$ cat src/rtl/aes_sbox_mask_prng_if.sv
// Purpose : seed-load handshake and randomness bus between the mask PRNG and its neighbours.
// Latency : n/a (wiring only).
// Backpressure: seed words move on SeedValidxSI & SeedReadyxSO; the randomness bus has no backpressure.
// Ports   : master = host/TRNG + S-box side, slave = the PRNG itself.
interface aes_sbox_mask_prng_if #(
  parameter int Z_WIDTH = 18,
  parameter int B_WIDTH = 8
);
  logic               ReseedxSI;
  logic [31:0]        SeedxDI;
  logic               SeedValidxSI;
  logic               SeedReadyxSO;
  logic               EnablexSI;
  logic [Z_WIDTH-1:0] RandomZ;
  logic [B_WIDTH-1:0] RandomB;
  logic               RndValidxSO;

  modport master (
    output ReseedxSI, SeedxDI, SeedValidxSI, EnablexSI,
    input  SeedReadyxSO, RandomZ, RandomB, RndValidxSO
  );

  modport slave (
    input  ReseedxSI, SeedxDI, SeedValidxSI, EnablexSI,
    output SeedReadyxSO, RandomZ, RandomB, RndValidxSO
  );
endinterface

$ cat src/rtl/aes_sbox_mask_prng.sv
// Purpose : fresh-mask generator for the masked AES S-box; one 31-bit LFSR lane per random bit.
// Latency : RandomZ/RandomB are the lane MSBs directly (0 cycles from lane state); lanes step on the enabling edge.
// Backpressure: seed input ready only in LOAD; the output bus is consumed the cycle it is presented.
// Ports   : ClkxCI clock, RstxBI async active-low reset, bus = seed handshake, reseed,
//           enable, RandomZ/RandomB randomness, RndValidxSO (high in RUN).
module aes_sbox_mask_prng #(
  parameter int SHARES        = 2,
  parameter int Z_WIDTH       = 18,
  parameter int B_WIDTH       = 8,
  parameter int WARMUP_CYCLES = 64
) (
  input  logic                ClkxCI,
  input  logic                RstxBI,
  aes_sbox_mask_prng_if.slave bus
);

  localparam int L    = Z_WIDTH + B_WIDTH;
  localparam int WC_W = $clog2(L + 1);
  localparam int WU_W = (WARMUP_CYCLES > 0) ? $clog2(WARMUP_CYCLES + 1) : 1;

  localparam logic [WC_W-1:0] LAST_WORD = WC_W'(L - 1);
  localparam logic [WC_W-1:0] WORD_END  = WC_W'(L);
  // Value of the warm-up counter during the final warm-up step.
  localparam logic [WU_W-1:0] WU_LAST   = WU_W'((WARMUP_CYCLES > 0) ? WARMUP_CYCLES - 1 : 0);

  // Elaboration-time sanity checks on the integration parameters.
  if (SHARES < 1) begin : g_bad_shares
    $error("aes_sbox_mask_prng: SHARES must be at least 1");
  end
  if (WARMUP_CYCLES < 0) begin : g_bad_warmup
    $error("aes_sbox_mask_prng: WARMUP_CYCLES must not be negative");
  end
  if ($bits(bus.RandomZ) != Z_WIDTH || $bits(bus.RandomB) != B_WIDTH) begin : g_bad_if
    $error("aes_sbox_mask_prng: interface widths disagree with Z_WIDTH/B_WIDTH");
  end

  typedef enum logic [1:0] {
    ST_LOAD   = 2'd0,
    ST_WARMUP = 2'd1,
    ST_RUN    = 2'd2
  } state_t;

  state_t          state_q, state_d;
  logic [WC_W-1:0] word_cnt_q, word_cnt_d;
  logic [WU_W-1:0] wu_cnt_q, wu_cnt_d;
  logic            step;
  logic            seed_wr;
  logic [30:0]     seed_word;
  logic [L-1:0]    lane_msb;

  // Bit 31 of the seed word carries no entropy we use.
  logic unused_seed_msb;
  assign unused_seed_msb = bus.SeedxDI[31];

  // An all-zero seed would lock the LFSR at zero forever.
  assign seed_word = (bus.SeedxDI[30:0] == 31'h0) ? 31'h1 : bus.SeedxDI[30:0];

  // ---------------------------------------------------------------------
  // Control FSM
  // ---------------------------------------------------------------------
  always_ff @(posedge ClkxCI or negedge RstxBI) begin
    if (!RstxBI) begin
      state_q    <= ST_LOAD;
      word_cnt_q <= '0;
      wu_cnt_q   <= '0;
    end else begin
      state_q    <= state_d;
      word_cnt_q <= word_cnt_d;
      wu_cnt_q   <= wu_cnt_d;
    end
  end

  always_comb begin
    state_d    = state_q;
    word_cnt_d = word_cnt_q;
    wu_cnt_d   = wu_cnt_q;
    seed_wr    = 1'b0;
    step       = 1'b0;

    if (bus.ReseedxSI) begin
      // Reseed overrides everything: no lane write, no step this cycle.
      state_d    = ST_LOAD;
      word_cnt_d = '0;
    end else begin
      case (state_q)
        ST_LOAD: begin
          if (bus.SeedValidxSI) begin
            seed_wr = 1'b1;
            if (word_cnt_q != WORD_END) begin
              word_cnt_d = word_cnt_q + 1'b1;
            end
            if (word_cnt_q == LAST_WORD) begin
              wu_cnt_d = '0;
              state_d  = (WARMUP_CYCLES == 0) ? ST_RUN : ST_WARMUP;
            end
          end
        end
        ST_WARMUP: begin
          step = 1'b1;
          if (wu_cnt_q == WU_LAST) begin
            state_d = ST_RUN;
          end else begin
            wu_cnt_d = wu_cnt_q + 1'b1;
          end
        end
        ST_RUN: begin
          step = bus.EnablexSI;
        end
        default: begin
          state_d = ST_LOAD;
        end
      endcase
    end
  end

  assign bus.SeedReadyxSO = (state_q == ST_LOAD);
  assign bus.RndValidxSO  = (state_q == ST_RUN);

  // ---------------------------------------------------------------------
  // LFSR lanes, x^31 + x^28 + 1, shifting towards the MSB
  // ---------------------------------------------------------------------
  for (genvar k = 0; k < L; k++) begin : g_lane
    localparam logic [WC_W-1:0] IDX = WC_W'(k);
    logic [30:0] lane_q;

    always_ff @(posedge ClkxCI or negedge RstxBI) begin
      if (!RstxBI) begin
        lane_q <= 31'h1;
      end else if (step) begin
        lane_q <= {lane_q[29:0], lane_q[30] ^ lane_q[27]};
      end else if (seed_wr && (word_cnt_q == IDX)) begin
        lane_q <= seed_word;
      end
    end

    assign lane_msb[k] = lane_q[30];
  end

  // Lanes 0..Z_WIDTH-1 feed RandomZ, the rest feed RandomB.
  assign bus.RandomZ = lane_msb[Z_WIDTH-1:0];
  assign bus.RandomB = lane_msb[L-1:Z_WIDTH];

endmodule

$ cat src/flat_wrapper.sv
// flat-port wrapper written by rule: the top's interface ports become plain ports
module aes_sbox_mask_prng_flat 
#(
  parameter int SHARES        = 2,
  parameter int Z_WIDTH       = 18,
  parameter int B_WIDTH       = 8,
  parameter int WARMUP_CYCLES = 64
)
  (ClkxCI, RstxBI, bus_ReseedxSI, bus_SeedxDI, bus_SeedValidxSI, bus_EnablexSI, bus_SeedReadyxSO, bus_RandomZ, bus_RandomB, bus_RndValidxSO);
  aes_sbox_mask_prng_if #(.Z_WIDTH(Z_WIDTH), .B_WIDTH(B_WIDTH)) bus_i ();
  input  logic ClkxCI;
  input  logic RstxBI;
  input wire logic [$bits(bus_i.ReseedxSI)-1:0] bus_ReseedxSI;
  input wire logic [$bits(bus_i.SeedxDI)-1:0] bus_SeedxDI;
  input wire logic [$bits(bus_i.SeedValidxSI)-1:0] bus_SeedValidxSI;
  input wire logic [$bits(bus_i.EnablexSI)-1:0] bus_EnablexSI;
  output wire logic [$bits(bus_i.SeedReadyxSO)-1:0] bus_SeedReadyxSO;
  output wire logic [$bits(bus_i.RandomZ)-1:0] bus_RandomZ;
  output wire logic [$bits(bus_i.RandomB)-1:0] bus_RandomB;
  output wire logic [$bits(bus_i.RndValidxSO)-1:0] bus_RndValidxSO;
  assign bus_i.ReseedxSI = bus_ReseedxSI;
  assign bus_i.SeedxDI = bus_SeedxDI;
  assign bus_i.SeedValidxSI = bus_SeedValidxSI;
  assign bus_i.EnablexSI = bus_EnablexSI;
  assign bus_SeedReadyxSO = bus_i.SeedReadyxSO;
  assign bus_RandomZ = bus_i.RandomZ;
  assign bus_RandomB = bus_i.RandomB;
  assign bus_RndValidxSO = bus_i.RndValidxSO;
  aes_sbox_mask_prng #(.SHARES(SHARES), .Z_WIDTH(Z_WIDTH), .B_WIDTH(B_WIDTH), .WARMUP_CYCLES(WARMUP_CYCLES)) u_core (.ClkxCI(ClkxCI), .RstxBI(RstxBI), .bus(bus_i));
endmodule
$ cat config.mk
export PLATFORM = ihp-sg13g2
export DESIGN_NAME = aes_sbox_mask_prng_flat
export DESIGN_NICKNAME = d
export VERILOG_FILES = /design/src/rtl/aes_sbox_mask_prng_if.sv /design/src/rtl/aes_sbox_mask_prng.sv /design/src/flat_wrapper.sv
export SDC_FILE = /design/constraint.sdc
export NUM_CORES = 1
export LEC_CHECK = 0
export BUFFER_PORTS_ARGS = -buffer_cell sg13g2_buf_4
export CORE_ASPECT_RATIO = 0.9
export CORE_MARGIN = 18
export CORE_UTILIZATION = 60
export CTS_BUF_LIST = sg13g2_buf_16
export CTS_CLUSTER_SIZE = 5
export DETAILED_ROUTE_END_ITERATION = 8
export PLACE_DENSITY = 0.8
export SYNTH_ARGS = -nofsm -noshare
export SYNTH_HDL_FRONTEND = slang
export SYNTH_SLANG_ARGS = --single-unit
$ cat constraint.sdc
create_clock -name ClkxCI -period 1.6 [get_ports ClkxCI]
set_input_delay 0.32 -clock ClkxCI [delete_from_list [all_inputs] [get_ports ClkxCI]]
set_output_delay 0.32 -clock ClkxCI [all_outputs]
set_load 0.05 [all_outputs]
==> impl_metrics.ini, run 1 <==
[sta]
setup_violations = 0
min_period_over_period = 0.9613
period_needed_ns = 1.538
slew_violations = 0
fmax_mhz = 650.2
drv_fanout = 1
worst_slack_ns = 0.06190
fin_hold_ws_ns = 0.1982
hold_violations = 0
worstMarginPinSlew_ns = 0.4487
maxSlewHeadroom = 0.8211
final.setup_skew_ns = 0.01742
tns_ns = 0

[worst_setup_path]
crit_chain = nor2b_2 > and4_1 > nand2_1 > buf_8 > buf_2 > mux2_1 > mux2_1
cp_slowest_cell = dfrbpq_1
crit_arrival_ns = 1.80
worstPathMaxFanout = 8
path_class = flip-flop to flip-flop
slowest_delay_ns = 0.25
cp_common_cell = mux2_1
cp.required_ns = 1.86
end_kind = flip-flop
cp-start-kind = flip-flop

[floorplanning]
die_y_um = 372.5
coreArea_um2 = 124200
n_tap_cell = 0
boundaryPins = 65
die_x_um = 409.8
dieArea_um2 = 152600
start_util = 0.6075
rows = 88

[finish]
fillers = 4516
multi_input_area_um2 = 30380
drive_gt1_frac = 0.1564
fin_nets = 4050
antenna_cells = 0
synthToLayoutAreaGrowth_pct = 18.39
fin_cells = 4015
regArea_um2 = 40170

[clock_tree]
cts.clk_slew.worst_paths_ns = 0.02
cts_tree = done
h-tree-depth = 5
clk_latency_ns = 0.41
cts_buffer_depth = 4
cts-root-buf = buf_16
cts_num_sinks = 820
numCtsBuffers = 213

[synth]
syn_nets = 3431
synth.area.top_cells = dfrbpq_1 (53%), mux2_1 (28%), nand3_1 (2.7%), nand2_1 (2.5%), buf_4 (1.8%)
synth_cell_types = 34
synth_cells = 3394
synth_area_per_cell_um2 = 22.24
ys_ff_latch = 820
yosysTopAreaCellShare = 0.5323
synth_area_um2 = 75470
seq_area_frac_synth = 0.5323
ys.warnings.count = 1
synth_top_area_cell = dfrbpq_1

[drt]
ant_nets = 0
dr.first_iter.drc_count = 1732
avgRoutedWirePerCell_um = 38.76
drt-metal2-wl_um = 79040
vias = 28857
via_per_inst = 7.187
drtPass1Iterations = 5
wl_um = 155600
top_layer = Metal5
routed-wl-metal3_um = 69160
wl_metal4_um = 7369
drcViolationCount = 0

[power]
total_leakage_power_nw = 3104
peakVddDrop_mv = 17.79
power_density_nw_per_um2 = 663.0

[place]
hpwlAfterDp_um = 107400
place_inst = 3789
io_buffers = 63
gp_congestion = 0.4862
post-place-ws_ns = -0.2094

[global_route]
overflow = 0
grt_max_degree = 17
grt_pass1_wl_um = 235000
antenna_found_initial = 0
grt_pass1_vias = 30190
track_usage = 0.1301

[run_status]
violations = max-fanout violations
outcome = finished, violations left

[min_path]
hp-class = primary input to flip-flop

[run]
maxCapViolCount = 0
[stage by stage]
stage | cell area (um2) | utilization | total power (W)
floorplan | 75470 | - | 0.03085
global placement | 79290 | 0.6383 | 0.03179
detailed placement | 79330 | 0.6386 | 0.03191
CTS | 89190 | 0.7180 | 0.05914
global route | 89350 | 0.7193 | 0.06026
finish | 89350 | 0.7193 | 0.05923
[kinds of logic after synthesis]
| logic type | synth area share |
|---|---|
| flip-flops | 0.5323 |
| AND/OR/NAND/NOR | 0.07860 |
| AO/OA/AOI/OAI | 0.03283 |
| buffers and inverters | 0.06583 |
| XOR/XNOR | 0.005770 |
| multiplexers | 0.2847 |
[cells in the mapped netlist]
cell	n
nor2b_1	8
a221oi_1	7
buf_1	137
and3_1	10
nand3b_1	2
nand2_1	257
inv_8	1
or2_1	10
a21oi_1	90
nor3_2	3
nor3_1	2
o21ai_1	125
nand2b_1	8
buf_16	16
buf_8	32
nor2b_2	3
inv_1	11
xor2_1	3
buf_4	92
buf_2	119
nand3_1	228
mux2_1	1184
a22oi_1	24
nor4_2	2
nor4_1	10
or4_1	1
xnor2_1	27
nor2_2	1
a21o_1	13
and4_1	4
and2_1	97
dfrbpq_1	820
nor2_1	34
nand4_1	13
[cells in the final DEF (no fill, tap or decap), types with 2 or more instances in the layout]
cell type,instances
mux2_1,1184
dfrbpq_1,819
buf_1,412
nand2_1,257
nand3_1,228
buf_16,226
buf_2,161
o21ai_1,125
buf_4,125
and2_1,96
buf_8,93
a21oi_1,90
nor2_1,34
xnor2_1,27
a22oi_1,24
nand4_1,13
a21o_1,13
or2_1,10
inv_1,10
and3_1,10
nor4_1,8
nor2b_2,7
a221oi_1,7
nand2b_1,5
nor4_2,4
nor2b_1,4
nor3_2,3
and4_1,3
nand2b_2,3
xor2_1,3
nand3b_1,2
nor3_1,2
[path summary, 6_finish.rpt]
| path | startpoint | endpoint | slack [ns] | depth (start not counted) |
|---|---|---|---|---|
| worst max-delay path | u_core.word_cnt_q[3] | u_core.g_lane[11].lane_q[23] | 0.06 | 7 |
| worst min-delay path | bus_SeedxDI[19] | u_core.g_lane[20].lane_q[19] | 0.20 | 3 |
| worst max register to register | u_core.word_cnt_q[3] | u_core.g_lane[11].lane_q[23] | 0.06 | 7 |
| worst min register to register | u_core.g_lane[23].lane_q[0] | u_core.g_lane[23].lane_q[1] | 0.28 | 1 |
| max in group asynchronous | RstxBI | u_core.g_lane[2].lane_q[29] | 0.75 | 6 |
| min in group asynchronous | RstxBI | u_core.g_lane[18].lane_q[21] | 0.29 | 3 |
[per-layer routing]
layer   vias up  GRT usage
Metal5        -          0
Metal4       12   0.007588
Metal2    14030     0.3149
Metal3      994     0.2084
Metal1    13821          -
[where the power goes]
part / switching [W] / internal (W)
combinational: 0.00123 / 0.00108
sequential: 0.000392 / 0.0291
clock: 0.00775 / 0.0197
total: 0.00937 / 0.0499
[timing repair]
action / CTS / global route
endpoints found under the setup margin: 17 / 200
gates resized for setup: 3 / 27
setup buffers: 1 / 8
hold buffers: 0 / 0
pin swaps: 0 / 6
[sequential cells by signal (all words and copies together) (netlist names)]
signal / cells
u_core.state_q: 2
u_core.wu_cnt_q: 7
u_core.word_cnt_q: 5
u_core.g_lane.lane_q: 806
[critical path: cells and delay by family, from the launching register on]
| kind | cells | cell delay [ns] |
|---|---|---|
| and+or+nand+nor | 3 | 0.57 |
| muxes | 2 | 0.30 |
| buffers and inverters | 2 | 0.28 |
| DFF | 1 | 0.25 |
[final cells by class]
cell class	instances	share of cell area
inverters	12	0.0008935
clock buffers	217	0.1102
repair buffers	800	0.09924
multi-input cells	2166	0.3401
flip-flops and latches	820	0.4496
Note: power is estimated with default switching activity, not from simulation.
==> inputs of run 2 (changes only) <==
Settings changed: GPL_TIMING_DRIVEN from default to 0.
==> impl_metrics.ini, run 2 (synthesized netlist as in run 1, its figures left out) <==
[global_route]
grt_pass1_wl_um = 261600
track_usage = 0.1494
antenna_found_initial = 0
grt_pass1_vias = 31314
overflow = 0
grt_max_degree = 17

[clock_tree]
cts_buffer_depth = 4
cts-root-buf = buf_16
cts_num_sinks = 820
cts.clk_slew.worst_paths_ns = 0.02
numCtsBuffers = 213
h-tree-depth = 5
cts_tree = done
clk_latency_ns = 0.41

[finish]
fin_nets = 4184
fillers = 4319
final_common_cell = mux2_1
largestRegisters = u_core.g_lane.lane_q x806, u_core.wu_cnt_q x7, u_core.word_cnt_q x5
final_cell_mix = mux2_1 (1184), dfrbpq_1 (819), buf_1 (423)
top_register = u_core.g_lane.lane_q
drive_gt1_frac = 0.1812
fin_cells = 4149
final_util = 0.7372
antenna_cells = 0
largest_reg_flops = 806
synthToLayoutAreaGrowth_pct = 21.35

[place]
post-place-ws_ns = -0.7055
hpwlAfterDp_um = 127300
gp_congestion = 0.4662
io_buffers = 31
place_inst = 3879

[run_status]
violations = max-fanout violations, negative setup slack
outcome = finished, violations left

[floorplanning]
n_tap_cell = 0
coreArea_um2 = 124200
rows = 88
boundaryPins = 65
start_util = 0.6075
die_y_um = 372.5
die_x_um = 409.8
dieArea_um2 = 152600

[sta]
worst_slack_ns = -0.04021
rsz0062_at_grt = yes
slew_violations = 0
min_period_over_period = 1.025
drv_fanout = 1
period_needed_ns = 1.640
final.setup_skew_ns = 0.01668
worstMarginPinSlew_ns = 0.5349
setup_violations = 12
hold_violations = 0
fmax_mhz = 609.7
fin_hold_ws_ns = 0.1971
maxSlewHeadroom = 0.7867

[worst_setup_path]
worstPathMaxFanout = 8
end_kind = flip-flop
cp-start-kind = primary input
cp.required_ns = 1.86
path_class = primary input to flip-flop
crit_arrival_ns = 1.90

[power]
p_switching_w = 0.009549
total_leakage_power_nw = 3017
peakVddDrop_mv = 20.05
swShare = 0.1608
pwr-share-seq = 0.497
p_int_w = 0.04985
combPwrFrac = 0.041
pwr-share-clk = 0.462
power_density_nw_per_um2 = 648.6
total_power_w = 0.05940

[drt]
wl_um = 182000
vias = 31237
dr.first_iter.drc_count = 2399
via_per_inst = 7.529
drtPass1Iterations = 5
avgRoutedWirePerCell_um = 43.87
drcViolationCount = 0
ant_nets = 0

[run]
maxCapViolCount = 0

[min_path]
hp-class = primary input to flip-flop
run 2: metal layers:
layer	part of all wire	track usage	vias to the layer above	wire (um)
Metal1	-	-	14098	-
Metal2	0.48	0.3521	15415	86800
Metal3	0.44	0.2396	1631	80200
Metal4	0.078	0.01742	93	14280
Metal5	0.0041	0.0004242	-	738
run 2: cell type report:
cell class | count | area (um2) | share of cell area
plain buffers | 394 | 5149 | 0.05623
clock buffers | 217 | 9843 | 0.1075
inverters | 12 | 78.02 | 0.0008519
multi-input cells | 2166 | 30410 | 0.3320
flip-flops and latches | 820 | 40170 | 0.4387
repair buffers | 540 | 5933 | 0.06478
run 2: worst max-delay path, cell delays in order:
cell and delay, ns:
buf_1 0.17, buf_4 0.18, nor4_1 0.20, nand4_1 0.24, o21ai_1 0.14, buf_4 0.16
buf_2 0.16, buf_4 0.20, o21ai_1 0.12
run 2: final timing paths:
path / from / end / slack, ns / cells past startpoint
setup / recovery: bus_SeedxDI[4] / u_core.g_lane[18].lane_q[0] / -0.04 / 9
hold / removal: bus_ReseedxSI / u_core.word_cnt_q[0] / 0.20 / 3
setup reg to reg: u_core.state_q[1] / u_core.g_lane[18].lane_q[0] / -0.02 / 13
hold reg to reg: u_core.g_lane[2].lane_q[0] / u_core.g_lane[2].lane_q[1] / 0.28 / 1
max in group asynchronous: RstxBI / u_core.g_lane[7].lane_q[0] / 0.22 / 6
min in group asynchronous: RstxBI / u_core.g_lane[2].lane_q[20] / 0.53 / 3
run 2: timing repair:
action	CTS	global route
pin swaps	10	19
resized for setup	233	195
setup buffers	15	41
hold buffers	0	0
endpoints found under the setup margin	766	706
run 2: power groups by stage:
| stage | combinational (W) | clock (W) | sequential [W] |
|---|---|---|---|
| finish | 0.00241 | 0.0274 | 0.0295 |
| global route | 0.00255 | 0.0282 | 0.0296 |
| CTS | 0.00234 | 0.0273 | 0.0295 |
| detailed placement | 0.00227 | 0 | 0.0297 |
| global placement | 0.00200 | 0 | 0.0301 |
| floorplan | 0.00129 | 0 | 0.0296 |
run 2: stage by stage:
step,setup TNS [ns],area (um2)
2_1_floorplan,0,75470
6_report,-0.1163,91580
3_3_place_gp,-3029.46,75920
3_5_place_dp,-258.14,79210
4_1_cts,0,90100
5_1_grt,-3.490,91580
==> inputs of run 3 (changes only) <==
Settings changed: BUFFER_PORTS_ARGS -buffer_cell sg13g2_buf_4 to default, DONT_BUFFER_PORTS from default to 1, PLACE_DENSITY 0.8 to 0.79.
==> impl_metrics.ini, run 3 (synthesized netlist as in run 1, its figures left out) <==
[min_path]
min_path_cells = 3
min_to = u_core.wu_cnt_q[6]
hp-start = bus_ReseedxSI
hp-class = primary input to flip-flop

[drt]
vias = 33840
avgRoutedWirePerCell_um = 50.17
via_per_inst = 8.011
dr.first_iter.drc_count = 3260
wl_um = 211900
ant_nets = 0
drtPass1Iterations = 5
drcViolationCount = 0

[global_route]
grt_max_degree = 369
track_usage = 0.1492
overflow = 0
metal3_usage = 0.2375
grt_pass1_vias = 31089
busiest_layer = Metal2
use_metal4 = 0.02044
grt_pass1_wl_um = 261900
antenna_found_initial = 1
metal2_usage = 0.3502

[clock_tree]
h-tree-depth = 5
cts_num_sinks = 820
numCtsBuffers = 213
holdBufCountCts = 0
cts.clk_slew.worst_paths_ns = 0.02
cts_tree = done
cts_buffer_depth = 4
clk_latency_ns = 0.41
cts-root-buf = buf_16

[worst_setup_path]
reg2regPathDepth = 10
cp-start-kind = flip-flop
timing.rr.end = u_core.g_lane[13].lane_q[27]
cp.required_ns = 1.89
r2r-start = u_core.word_cnt_q[0]
critPathLaunch = u_core.word_cnt_q[0]
path_class = flip-flop to flip-flop
crit_arrival_ns = 2.08
end_kind = flip-flop
rrSetupSlack_ns = -0.20
worstPathMaxFanout = 8

[finish]
top_register = u_core.g_lane.lane_q
synthToLayoutAreaGrowth_pct = 28.88
largest_reg_flops = 806
final_common_cell = mux2_1
fin_nets = 4259
largestRegisters = u_core.g_lane.lane_q x806, u_core.wu_cnt_q x7, u_core.word_cnt_q x5
final_cell_mix = mux2_1 (1184), dfrbpq_1 (819), buf_1 (471)
fin_cells = 4224
antenna_cells = 0
drive_gt1_frac = 0.1870

[place]
hpwlAfterDp_um = 116300
io_buffers = 0
gp_congestion = 0.4704
place_inst = 3700
post-place-ws_ns = -1.636

[power]
swShare = 0.1682
power_density_nw_per_um2 = 616.2
combPwrFrac = 0.042
total_power_w = 0.05994
total_leakage_power_nw = 2889
peakVddDrop_mv = 12.55
pwr-share-seq = 0.494
p_switching_w = 0.01008
p_int_w = 0.04985
pwr-share-clk = 0.464

[sta]
maxSlewHeadroom = 0.8088
slew_violations = 0
drv_fanout = 1
final.setup_skew_ns = 0.02078
fmax_mhz = 556.7
hold_violations = 0
rsz0062_at_grt = yes
period_needed_ns = 1.796
setup_violations = 594
worst_slack_ns = -0.1964
worstMarginPinSlew_ns = 0.4795
min_period_over_period = 1.123

[floorplanning]
dieArea_um2 = 152600
boundaryPins = 65
die_y_um = 372.5
rows = 88
coreArea_um2 = 124200
die_x_um = 409.8
start_util = 0.6075
n_tap_cell = 0

[run_status]
violations = max-fanout violations, negative setup slack
outcome = finished, violations left

[run]
maxCapViolCount = 0
-- run 3: worst max path at each step --
stage                     slack, ns  cells after the start                           end
after floorplan                0.13                      8   u_core.g_lane[0].lane_q[10]
after global placement        -0.74                      0   u_core.g_lane[25].lane_q[8]
after detailed placement      -1.64                      2   u_core.g_lane[25].lane_q[8]
after CTS                     -0.24                     11  u_core.g_lane[17].lane_q[29]
after global routing          -0.27                     10  u_core.g_lane[13].lane_q[27]
final                         -0.20                     10  u_core.g_lane[13].lane_q[27]
-- run 3: worst max-delay path: stages, from the launching register on --
cell	delay, ns
dfrbpq_1	0.19
buf_4	0.10
buf_4	0.12
nor2b_1	0.16
buf_2	0.14
nand4_1	0.18
buf_2	0.19
buf_2	0.12
buf_2	0.15
mux2_1	0.18
mux2_1	0.14
-- run 3: area by class of cell --
class | instances | area (um2)
Fill cell | 3518 | 26960
Timing Repair Buffer | 626 | 9859
Sequential cell | 820 | 40170
Inverter | 12 | 79.83
Buffer | 383 | 6873
Multi-Input combinational cell | 2166 | 30430
Clock buffer | 217 | 9843
-- run 3: stage by stage --
stage / hold slack, ns / area [um2] / utilization / TNS [ns]
after global placement: 0.2665 / 75470 / 0.6075 / -498.08
final: 0.2120 / 97260 / 0.7830 / -31.92
after CTS: 0.1439 / 91810 / 0.7391 / -100.89
after floorplan: 0.2582 / 75470 / - / 0
after global routing: 0.1747 / 97260 / 0.7830 / -83.37
after detailed placement: 0.2684 / 77720 / 0.6257 / -1080.78
-- run 3: what timing repair did --
item	4_1_cts	5_1_grt
resized for setup	394	448
setup buffers	75	101
pin swaps	23	68
gates cloned	13	0
endpoints found under the setup margin	1403	962
-- run 3: power by group through the flow --
stage               combinational (W)  sequential, W  clock [W]
finish                        0.00252         0.0296     0.0278
global route                  0.00267         0.0296     0.0284
CTS                           0.00223         0.0295     0.0273
detailed placement            0.00211         0.0298          0
global placement              0.00171         0.0298          0
floorplan                     0.00129         0.0296          0
-- run 3: metal layers --
| layer | vias to the layer above | wire [um] |
|---|---|---|
| Metal5 | - | 1485 |
| Metal4 | 150 | 24460 |
| Metal3 | 2625 | 86880 |
| Metal2 | 16768 | 99090 |
| Metal1 | 14297 | - |
